**config.mk**
```make
export PLATFORM = asap7
export DESIGN_NAME = qspi_arb
export DESIGN_NICKNAME = d
export VERILOG_FILES = /design/src/rtl/qspi_arb.sv
export SDC_FILE = /design/constraint.sdc
export NUM_CORES = 1
export LEC_CHECK = 0
export CELL_PAD_IN_SITES_DETAIL_PLACEMENT = 1
export CELL_PAD_IN_SITES_GLOBAL_PLACEMENT = 1
export CORE_ASPECT_RATIO = 1.5
export CORE_MARGIN = 1
export CORE_UTILIZATION = 47
export CORNER = WC
export CTS_CLUSTER_SIZE = 14
export DETAILED_ROUTE_END_ITERATION = 6
export DONT_BUFFER_PORTS = 1
export PLACE_DENSITY = 0.92
export REMOVE_ABC_BUFFERS = 1
export SYNTH_ARGS = -nofsm -noshare
export SYNTH_HDL_FRONTEND = slang
export SYNTH_SLANG_ARGS = --single-unit
export TNS_END_PERCENT = 5
```
**constraint.sdc**
```tcl
# times in ps, capacitances in fF
create_clock -name clk -period 396 [get_ports clk]
set_input_delay 79.2 -clock clk [delete_from_list [all_inputs] [get_ports clk]]
set_output_delay 79.2 -clock clk [all_outputs]
set_load 5 [all_outputs]
```
**src/rtl/qspi_arb.sv**
```systemverilog
// qspi_arb: N-port arbiter in front of the single qspi engine.
// Picks an owner (round-robin, or fixed priority with aging), freezes its context and steers beats/done back.
module qspi_arb #(
  parameter int NREQ        = 3,
  parameter int PA          = 22,
  parameter int LINE_LENGTH = 4,
  parameter int RR          = 1,
  parameter int AGE_MAX     = 15,
  localparam int TW         = PA - $clog2(LINE_LENGTH)
) (
  input  logic               clk,
  input  logic               reset,
  input  logic [NREQ-1:0]    req,
  input  logic [NREQ-1:0]    wr,
  input  logic [NREQ-1:0]    mem,
  input  logic [NREQ*TW-1:0] tag,
  output logic [NREQ-1:0]    grant,
  output logic [NREQ-1:0]    done,
  output logic [NREQ-1:0]    beat,
  output logic               q_req,
  output logic               q_write,
  output logic               q_mem,
  output logic [TW-1:0]      q_tag,
  input  logic               q_ack,
  input  logic               q_beat,
  input  logic               q_done
);

  localparam int IW = (NREQ > 1) ? $clog2(NREQ) : 1;
  localparam int AW = (AGE_MAX > 0) ? $clog2(AGE_MAX + 1) : 1;
  localparam logic [AW-1:0] AGE_SAT = AW'(AGE_MAX);

  typedef enum logic [1:0] {
    S_IDLE,
    S_ISSUE,
    S_XFER,
    S_DONE
  } state_t;

  state_t                   state_q, state_d;
  logic [NREQ-1:0]          grant_q, grant_d;
  logic                     wr_q, wr_d;
  logic                     mem_q, mem_d;
  logic [TW-1:0]            tag_q, tag_d;
  logic [IW-1:0]            ptr_q, ptr_d;
  logic [NREQ-1:0][AW-1:0]  age_q, age_d;

  logic [IW-1:0]            win_idx;
  logic                     win_found;
  logic [IW-1:0]            owner_idx;

  // Winner: two passes give "first at or after ptr, wrapping" (RR) or "aged first, then lowest index".
  always_comb begin
    win_idx   = '0;
    win_found = 1'b0;
    if (RR != 0) begin
      for (int i = 0; i < NREQ; i++) begin
        if (!win_found && req[i] && (IW'(i) >= ptr_q)) begin
          win_idx   = IW'(i);
          win_found = 1'b1;
        end
      end
    end else begin
      for (int i = 0; i < NREQ; i++) begin
        if (!win_found && req[i] && (age_q[i] == AGE_SAT)) begin
          win_idx   = IW'(i);
          win_found = 1'b1;
        end
      end
    end
    for (int i = 0; i < NREQ; i++) begin
      if (!win_found && req[i]) begin
        win_idx   = IW'(i);
        win_found = 1'b1;
      end
    end
  end

  always_comb begin
    owner_idx = '0;
    for (int i = 0; i < NREQ; i++) begin
      if (grant_q[i]) owner_idx = IW'(i);
    end
  end

  always_comb begin
    state_d = state_q;
    grant_d = grant_q;
    wr_d    = wr_q;
    mem_d   = mem_q;
    tag_d   = tag_q;
    ptr_d   = ptr_q;
    age_d   = age_q;
    unique case (state_q)
      S_IDLE: begin
        if (win_found) begin
          state_d          = S_ISSUE;
          grant_d          = '0;
          grant_d[win_idx] = 1'b1;
          wr_d             = wr[win_idx];
          mem_d            = mem[win_idx];
          tag_d            = tag[win_idx*TW +: TW];
          if (RR == 0) begin
            for (int i = 0; i < NREQ; i++) begin
              if ((IW'(i) == win_idx) || !req[i]) begin
                age_d[i] = '0;
              end else if (age_q[i] != AGE_SAT) begin
                age_d[i] = age_q[i] + 1'b1;
              end
            end
          end
        end
      end
      S_ISSUE: begin
        // An ack in the same cycle as the owner dropping req still commits the transfer.
        if (q_ack) begin
          state_d = S_XFER;
        end else if ((req & grant_q) == '0) begin
          state_d = S_IDLE;
          grant_d = '0;
        end
      end
      S_XFER: begin
        if (q_done) state_d = S_DONE;
      end
      S_DONE: begin
        state_d = S_IDLE;
        grant_d = '0;
        if (RR != 0) begin
          ptr_d = (int'(owner_idx) == NREQ - 1) ? '0 : owner_idx + 1'b1;
        end
      end
      default: begin
        state_d = S_IDLE;
        grant_d = '0;
      end
    endcase
  end

  always_ff @(posedge clk or negedge reset) begin
    if (!reset) begin
      state_q <= S_IDLE;
      grant_q <= '0;
      wr_q    <= 1'b0;
      mem_q   <= 1'b0;
      tag_q   <= '0;
      ptr_q   <= '0;
      age_q   <= '0;
    end else begin
      state_q <= state_d;
      grant_q <= grant_d;
      wr_q    <= wr_d;
      mem_q   <= mem_d;
      tag_q   <= tag_d;
      ptr_q   <= ptr_d;
      age_q   <= age_d;
    end
  end

  assign grant   = grant_q;
  assign q_req   = (state_q == S_ISSUE);
  assign q_write = wr_q;
  assign q_mem   = mem_q;
  assign q_tag   = tag_q;
  assign done    = (state_q == S_DONE) ? grant_q : '0;
  assign beat    = (state_q == S_XFER) ? (grant_q & {NREQ{q_beat}}) : '0;

endmodule

```
==> results of run 1 <==
## worst reg2reg max path, delay by kind of cell, from the launching register on
| family | cells | stage delay (ps) |
|---|---|---|
| AO/OA/AOI/OAI | 4 | 197 |
| buffers and inverters | 1 | 37 |
| flip-flops | 1 | 121 |
## power by group through the flow
stage                     Clock (uW)  Combinational, uW  Sequential (uW)
final                           54.1                289              144
after detailed placement           0                272              149
after CTS                       55.2                282              144
after floorplan                    0                263              146
after global routing            57.6                303              147
after global placement             0                268              147
## per-stage QoR
step	utilization [%]	cells
6_report	58.1	346
3_5_place_dp	53.0	318
4_1_cts	55.4	329
5_1_grt	58.1	346
3_3_place_gp	53.0	318
2_1_floorplan	-	235
## flip-flops by register name (all words and copies together) (netlist names)
signal   cells
q_write      1
state_q      2
q_tag       20
ptr_q        2
q_mem        1
grant        3
## final cells by class
type,instances,area (um^2),area share (%)
clock buffer,8,0.919,2.63
inverter,54,2.42,6.92
multi-input combinational,123,14.3,40.9
sequential,29,11.0,31.4
tap,70,2.04,5.84
tie,29,1.27,3.63
timing repair buffer,33,3.03,8.67
## cell usage in the layout, fill, tap and decap left out, drive strengths merged
| cell type | n |
|---|---|
| OR2 | 2 |
| AO221 | 1 |
| NAND2 | 23 |
| AND3 | 5 |
| AO32 | 2 |
| BUF | 41 |
| OAI22 | 22 |
| AOI21 | 4 |
| TIEHI | 29 |
| OAI21 | 24 |
| AO222 | 1 |
| AND2 | 3 |
| INV | 54 |
| NAND3 | 1 |
| DFFASRHQN | 29 |
| AO21 | 4 |
| OR3 | 4 |
| NOR2 | 4 |
| OA211 | 23 |
## worst min path at each step
stage	start	end	slack, ps	cells after the start
5_1_grt	tag[41]	q_tag[1]$_DFFE_PN0P_	1	2
2_1_floorplan	reset	grant[0]$_DFFE_PN0P_	51	0
3_3_place_gp	reset	q_tag[0]$_DFFE_PN0P_	52	0
3_5_place_dp	reset	q_tag[0]$_DFFE_PN0P_	52	0
6_report	tag[43]	q_tag[3]$_DFFE_PN0P_	7	2
4_1_cts	tag[49]	q_tag[9]$_DFFE_PN0P_	2	2
## kinds of logic after synthesis
family / after synthesis
and+or+nand+nor: 42
other: 1
AOI/OAI and AO/OA: 81
DFF: 29
buffers and inverters: 73
## what timing repair did
item / CTS / global route
hold buffers: 1 / 15
setup buffers: 2 / 2
endpoints found under the setup margin: 4 / 15
pin swaps: 2 / 9
resized for setup: 9 / 4
endpoints found under the hold margin: 29 / 15
## routing by layer
| layer | vias to the layer above | wire, um | global-route usage, % |
|---|---|---|---|
| M7 | - | 0 | 0 |
| M6 | 0 | 0 | 0 |
| M5 | 0 | 72 | 4.66 |
| M4 | 64 | 68 | 4.01 |
| M3 | 157 | 366 | 18.3 |
| M2 | 1181 | 188 | 14.4 |
| M1 | 817 | - | - |
==> impl_metrics.csv, run 1 <==
group,metric,value,unit
routing,drt-pass1-iter-count,4,
logic_synthesis,yosysWarnings,1,
pwr,clkPwrFrac,11.1,%
worst_setup_path,crit_fanout,5,
die,start_util,48.7,%
worst_setup_path,reg2reg_slack,6,ps
timing,setup_tns,0,ps
cts,clk_latency,73,ps
worst_setup_path,timing.rr.start,"ptr_q[0]$_DFFE_PN0P_",
logic_synthesis,synth_seq_cells,29,
global_route,track_usage,8.47,%
run,cap_violations,0,
worst_setup_path,crit_required,317,ps
cts,clk_path_buf_depth,2,
timing,max_slew_margin,38.9,%
pwr,p_leak,0.298,uW
finish,fin_area,35.0,um^2
worst_setup_path,ff2ff_path_depth,5,
finish,fin_nets,349,
logic_synthesis,synth_area_leaders,"DFFASRHQNx1 (37%), OAI22x1 (11%), OAI21x1 (9.5%)",
logic_synthesis,synth-adder-area-share,0,%
timing,max_clock_freq,2540,MHz
pwr,p_int,253,uW
worst_setup_path,critPathArrivalTime,315,ps
placement,place_ws,15.0,ps
worst_setup_path,crit_slowest_cell,"DFFASRHQNx1",
die,dieWidth,8.45,um
logic_synthesis,syn_area,29.3,um^2
pwr,switching_share,48.0,%
logic_synthesis,synth_compound_area_share,34.3,%
placement,port_buffers,0,
cts,cts_tree,"done",
cts,cts.clk_slew.worst_paths,43,ps
finish,antenna_cells,0,
global_route,grt_pass1_vias,2197,
pwr,pwr-share-comb,59.3,%
die,die_h,11.7,um
pwr,power_density,13900,nW/um^2
die,boundaryPins,106,
timing,slew_viol_final,0,
logic_synthesis,synthSimpleGateAreaFrac,12.8,%
worst_setup_path,end_kind,"primary output",
logic_synthesis,synth_comb_area_leader,"compound AO/OA/AOI/OAI gates",
worst_setup_path,path_depth,3,
cts,cts.sinks,29,
logic_synthesis,postSynthCellCount,226,
placement,place_congestion,0.557,
worst_setup_path,path_cells,"INVx1 -> AND2x4 -> AND3x4",
timing,fin_skew,7.37,ps
pwr,seqPwrFrac,29.6,%
logic_synthesis,seq_area_frac_synth,37.5,%
timing,setup_viol,0,
global_route,grt_overflow,0,
pwr,total_power,487,uW
logic_synthesis,synth.distinct_cells,25,
worst_hold_path,hold_path_class,"input port to register",
cts,numCtsBuffers,5,
cts,cts-htree-levels,2,
worst_setup_path,cp-start-kind,"register",
logic_synthesis,synth_xor_area_share,0,%
placement,hpwl,525,um
timing,finalWorstSetupSlack,1.87,ps
placement,place_area,31.9,um^2
routing,drt-wirelength-per-cell,2.01,um
worst_setup_path,critical_path_class,"register to primary output",
timing,hold_ws,7.28,ps
timing,final-hold-violation-count,0,
logic_synthesis,synth_ff_type,"DFFASRHQNx1",
logic_synthesis,async_reset_ff_share,100,%
global_route,grt_max_degree,30,
finish,drive_above_1_share,28.3,%
worst_setup_path,cp_top_family,"flip-flops",
logic_synthesis,avgSynthCellArea,0.130,um^2
status,status,"finished, final reports clean",
routing,drt_iter0_drc,48,
finish,syn2layout_area_growth,19.2,%
routing,viasPerCell,6.41,
logic_synthesis,yosys-top-cells-count,"INVx1 (51), DFFASRHQNx1 (29), OAI21x1 (24)",
timing,finalCriticalPeriod,394,ps
routing,wl,696,um
die,rows,35,
timing,tightestPinTransition,195,ps
pwr,vdd_drop_max,3150,uV
routing,drcViolationCount,0,
pwr,switching_power,234,uW
routing,vias,2219,
worst_setup_path,cp-endpoint,"beat[1]",
logic_synthesis,yosysTopAreaCellShare,37.5,%
cts,cts_root_buf,"BUFx2",
logic_synthesis,yosysMostFrequentCell,"INVx1",
die,core,60.2,um^2
die,die-area,98.7,um^2
logic_synthesis,yosysTopAreaCell,"DFFASRHQNx1",
worst_setup_path,slowest_delay,118,ps
worst_setup_path,r2r-end,"q_tag[1]$_DFFE_PN0P_",
worst_setup_path,cp-startpoint,"state_q[1]$_DFFE_PN0P_",
global_route,grt_pass1_wl,1040,um
timing,rsz0062_at_grt,"true",
worst_setup_path,critPathBufInv,1,
routing,ant_nets,0,
timing,post-route-period-util,99.5,%
finish,fillers,459,
No activity file was read; power rests on OpenSTA's default activity.
==> run 2: changes to the inputs <==
--- a/config.mk
+++ b/config.mk
@@ -9,12 +9,12 @@
 export CELL_PAD_IN_SITES_GLOBAL_PLACEMENT = 1
 export CORE_ASPECT_RATIO = 1.5
 export CORE_MARGIN = 1
-export CORE_UTILIZATION = 47
+export CORE_UTILIZATION = 50
 export CORNER = WC
 export CTS_CLUSTER_SIZE = 14
 export DETAILED_ROUTE_END_ITERATION = 6
 export DONT_BUFFER_PORTS = 1
-export PLACE_DENSITY = 0.92
+export PLACE_DENSITY = 0.95
 export REMOVE_ABC_BUFFERS = 1
 export SYNTH_ARGS = -nofsm -noshare
 export SYNTH_HDL_FRONTEND = slang
==> constraint.sdc (replaced) <==
# times in ps, capacitances in fF
create_clock -name clk -period 460 [get_ports clk]
set_input_delay 92 -clock clk [delete_from_list [all_inputs] [get_ports clk]]
set_output_delay 92 -clock clk [all_outputs]
set_load 5 [all_outputs]
==> run 2 against run 1 <==
Worst setup slack gained 24 ps. Die area down 4.8%. Worst hold slack gained 13 ps. Wire length is 8.5% lower. Largest power group unchanged. Power is 19% lower. Cell area shrank 8.2%. First-iteration DRC count up 75%. Clock-buffer cell count is 1 lower. Register-to-register slack improved by 27 ps. Combinational power shrank 20%. Sequential share of layout area grew 2.8 points. Via count down 5.2%.
==> impl_metrics.csv, run 2 (same netlist as run 1, synthesis figures left out) <==
group,metric,value,unit
status,status,"finished, final reports clean",
routing,ant_nets,0,
die,die_h,11.4,um
routing,drt_iter0_drc,84,
cts,numCtsBuffers,5,
worst_setup_path,crit_required,368,ps
pwr,vdd_drop_max,2600,uV
timing,max_slew_margin,36.5,%
cts,cts_root_buf,"BUFx2",
routing,wl,637,um
finish,layout_commonest_cell,"INVx1",
timing,post-route-period-util,94.4,%
timing,finalWorstSetupSlack,25.6,ps
cts,cts.sinks,29,
worst_setup_path,reg2reg_slack,33,ps
die,core,57.0,um^2
timing,tightestPinTransition,203,ps
worst_setup_path,critical_path_class,"register to primary output",
timing,final-hold-violation-count,0,
routing,wl_m2,180,um
die,start_util,51.5,%
die,boundaryPins,106,
die,dieWidth,8.25,um
pwr,p_leak,0.244,uW
pwr,seqPwrFrac,32.2,%
finish,fin_nets,327,
global_route,track_usage,8.43,%
pwr,power_density,12200,nW/um^2
placement,hpwl,502,um
finish,largest_reg_flops,20,
pwr,p_int,198,uW
placement,place_ws,58.0,ps
global_route,grt_overflow,0,
timing,hold_ws,20.6,ps
cts,cts_tree,"done",
worst_setup_path,crit_fanout,4,
finish,drive_above_1_share,20.2,%
die,die-area,93.9,um^2
cts,clk_path_buf_depth,2,
worst_setup_path,cp-start-kind,"register",
timing,rsz0062_at_grt,"false",
finish,antenna_cells,0,
pwr,total_power,392,uW
global_route,grt_pass1_wl,988,um
worst_hold_path,hold_path_class,"input port to register",
routing,vias,2103,
pwr,clkPwrFrac,8.9,%
routing,wl_m3,314,um
die,rows,34,
routing,viasPerCell,6.55,
pwr,switching_share,49.6,%
routing,drcViolationCount,0,
worst_setup_path,end_kind,"primary output",
placement,port_buffers,0,
routing,drt-wirelength-per-cell,1.98,um
finish,final_util,56.3,%
routing,wl_m4,56,um
timing,slew_viol_final,0,
global_route,grt_max_degree,47,
cts,cts.clk_slew.worst_paths,42,ps
routing,drt-pass1-iter-count,4,
worst_setup_path,critPathArrivalTime,342,ps
placement,place_congestion,0.511,
global_route,grt_pass1_vias,2234,
timing,max_clock_freq,2300,MHz
timing,setup_viol,0,
finish,final_cell_mix,"INVx1 (51), DFFASRHQNx1 (29), TIEHIx1 (29), OAI21x1 (24)",
cts,clk_latency,72,ps
pwr,switching_power,194,uW
cts,cts-htree-levels,2,
finish,syn2layout_area_growth,9.39,%
finish,fillers,440,
pwr,pwr-share-comb,58.9,%
timing,finalCriticalPeriod,434,ps
timing,fin_skew,6.75,ps
run,cap_violations,0,
## run 2: cell types whose count changed in the layout (fill, tap and decap cells not counted), sizes merged
| cell | delta |
|---|---|
| BUF | -23 |
## run 2: worst paths after layout
kind                                    endpoint                  start  cells past startpoint
setup / recovery                         beat[1]   grant[1]$_DFFE_PN0P_                      3
hold / removal             q_tag[10]$_DFFE_PN0P_                tag[50]                      2
setup reg to reg           q_tag[15]$_DFFE_PN0P_   ptr_q[0]$_DFFE_PN0P_                      5
hold reg to reg            q_tag[14]$_DFFE_PN0P_  q_tag[14]$_DFFE_PN0P_                      1
max in group asynchronous   grant[0]$_DFFE_PN0P_                  reset                      1
min in group asynchronous   q_tag[6]$_DFFE_PN0P_                  reset                      1
## run 2: metrics by stage
| step | instance area [um^2] | std cells | TNS [ps] |
|---|---|---|---|
| detailed placement | 31.2 | 310 | 0 |
| CTS | 31.9 | 318 | 0 |
| floorplan | 28.5 | 235 | -4360 |
| global placement | 31.2 | 310 | 0 |
| global route | 32.1 | 321 | 0 |
| finish | 32.1 | 321 | 0 |
## run 2: critical path: stages (launching register included)
cell and delay [ps]:
DFFASRHQNx1 120, INVx2 21, BUFx2 50, AND3x1 78
## run 2: area by class of cell
class	count	area (um^2)	share of cell area (%)
clock buffer	7	0.612	1.91
inverter	54	2.42	7.54
multi-input combinational	123	13.8	43.1
sequential	29	11.0	34.3
tap	68	1.98	6.18
tie	29	1.27	3.95
timing repair buffer	11	0.991	3.09
## run 2: power groups by stage
stage | Sequential (uW) | Clock (uW) | Combinational [uW]
final | 126 | 34.7 | 231
after floorplan | 126 | 0 | 227
after CTS | 127 | 35.4 | 228
after global placement | 128 | 0 | 223
after global routing | 129 | 37.1 | 242
after detailed placement | 129 | 0 | 227
## run 2: timing repair
item,CTS,global route
resized for setup,0,0
endpoints found under the hold margin,29,0
setup buffers,0,3
hold buffers,1,0
setup endpoints to repair,0,1
## run 2: metal layers
metal / track usage [%] / share of wire [%]
M2: 13.9 / 28
M3: 18.2 / 49
M4: 3.34 / 8.8
M5: 5.99 / 14
M6: 0 / 0
M7: 0 / 0
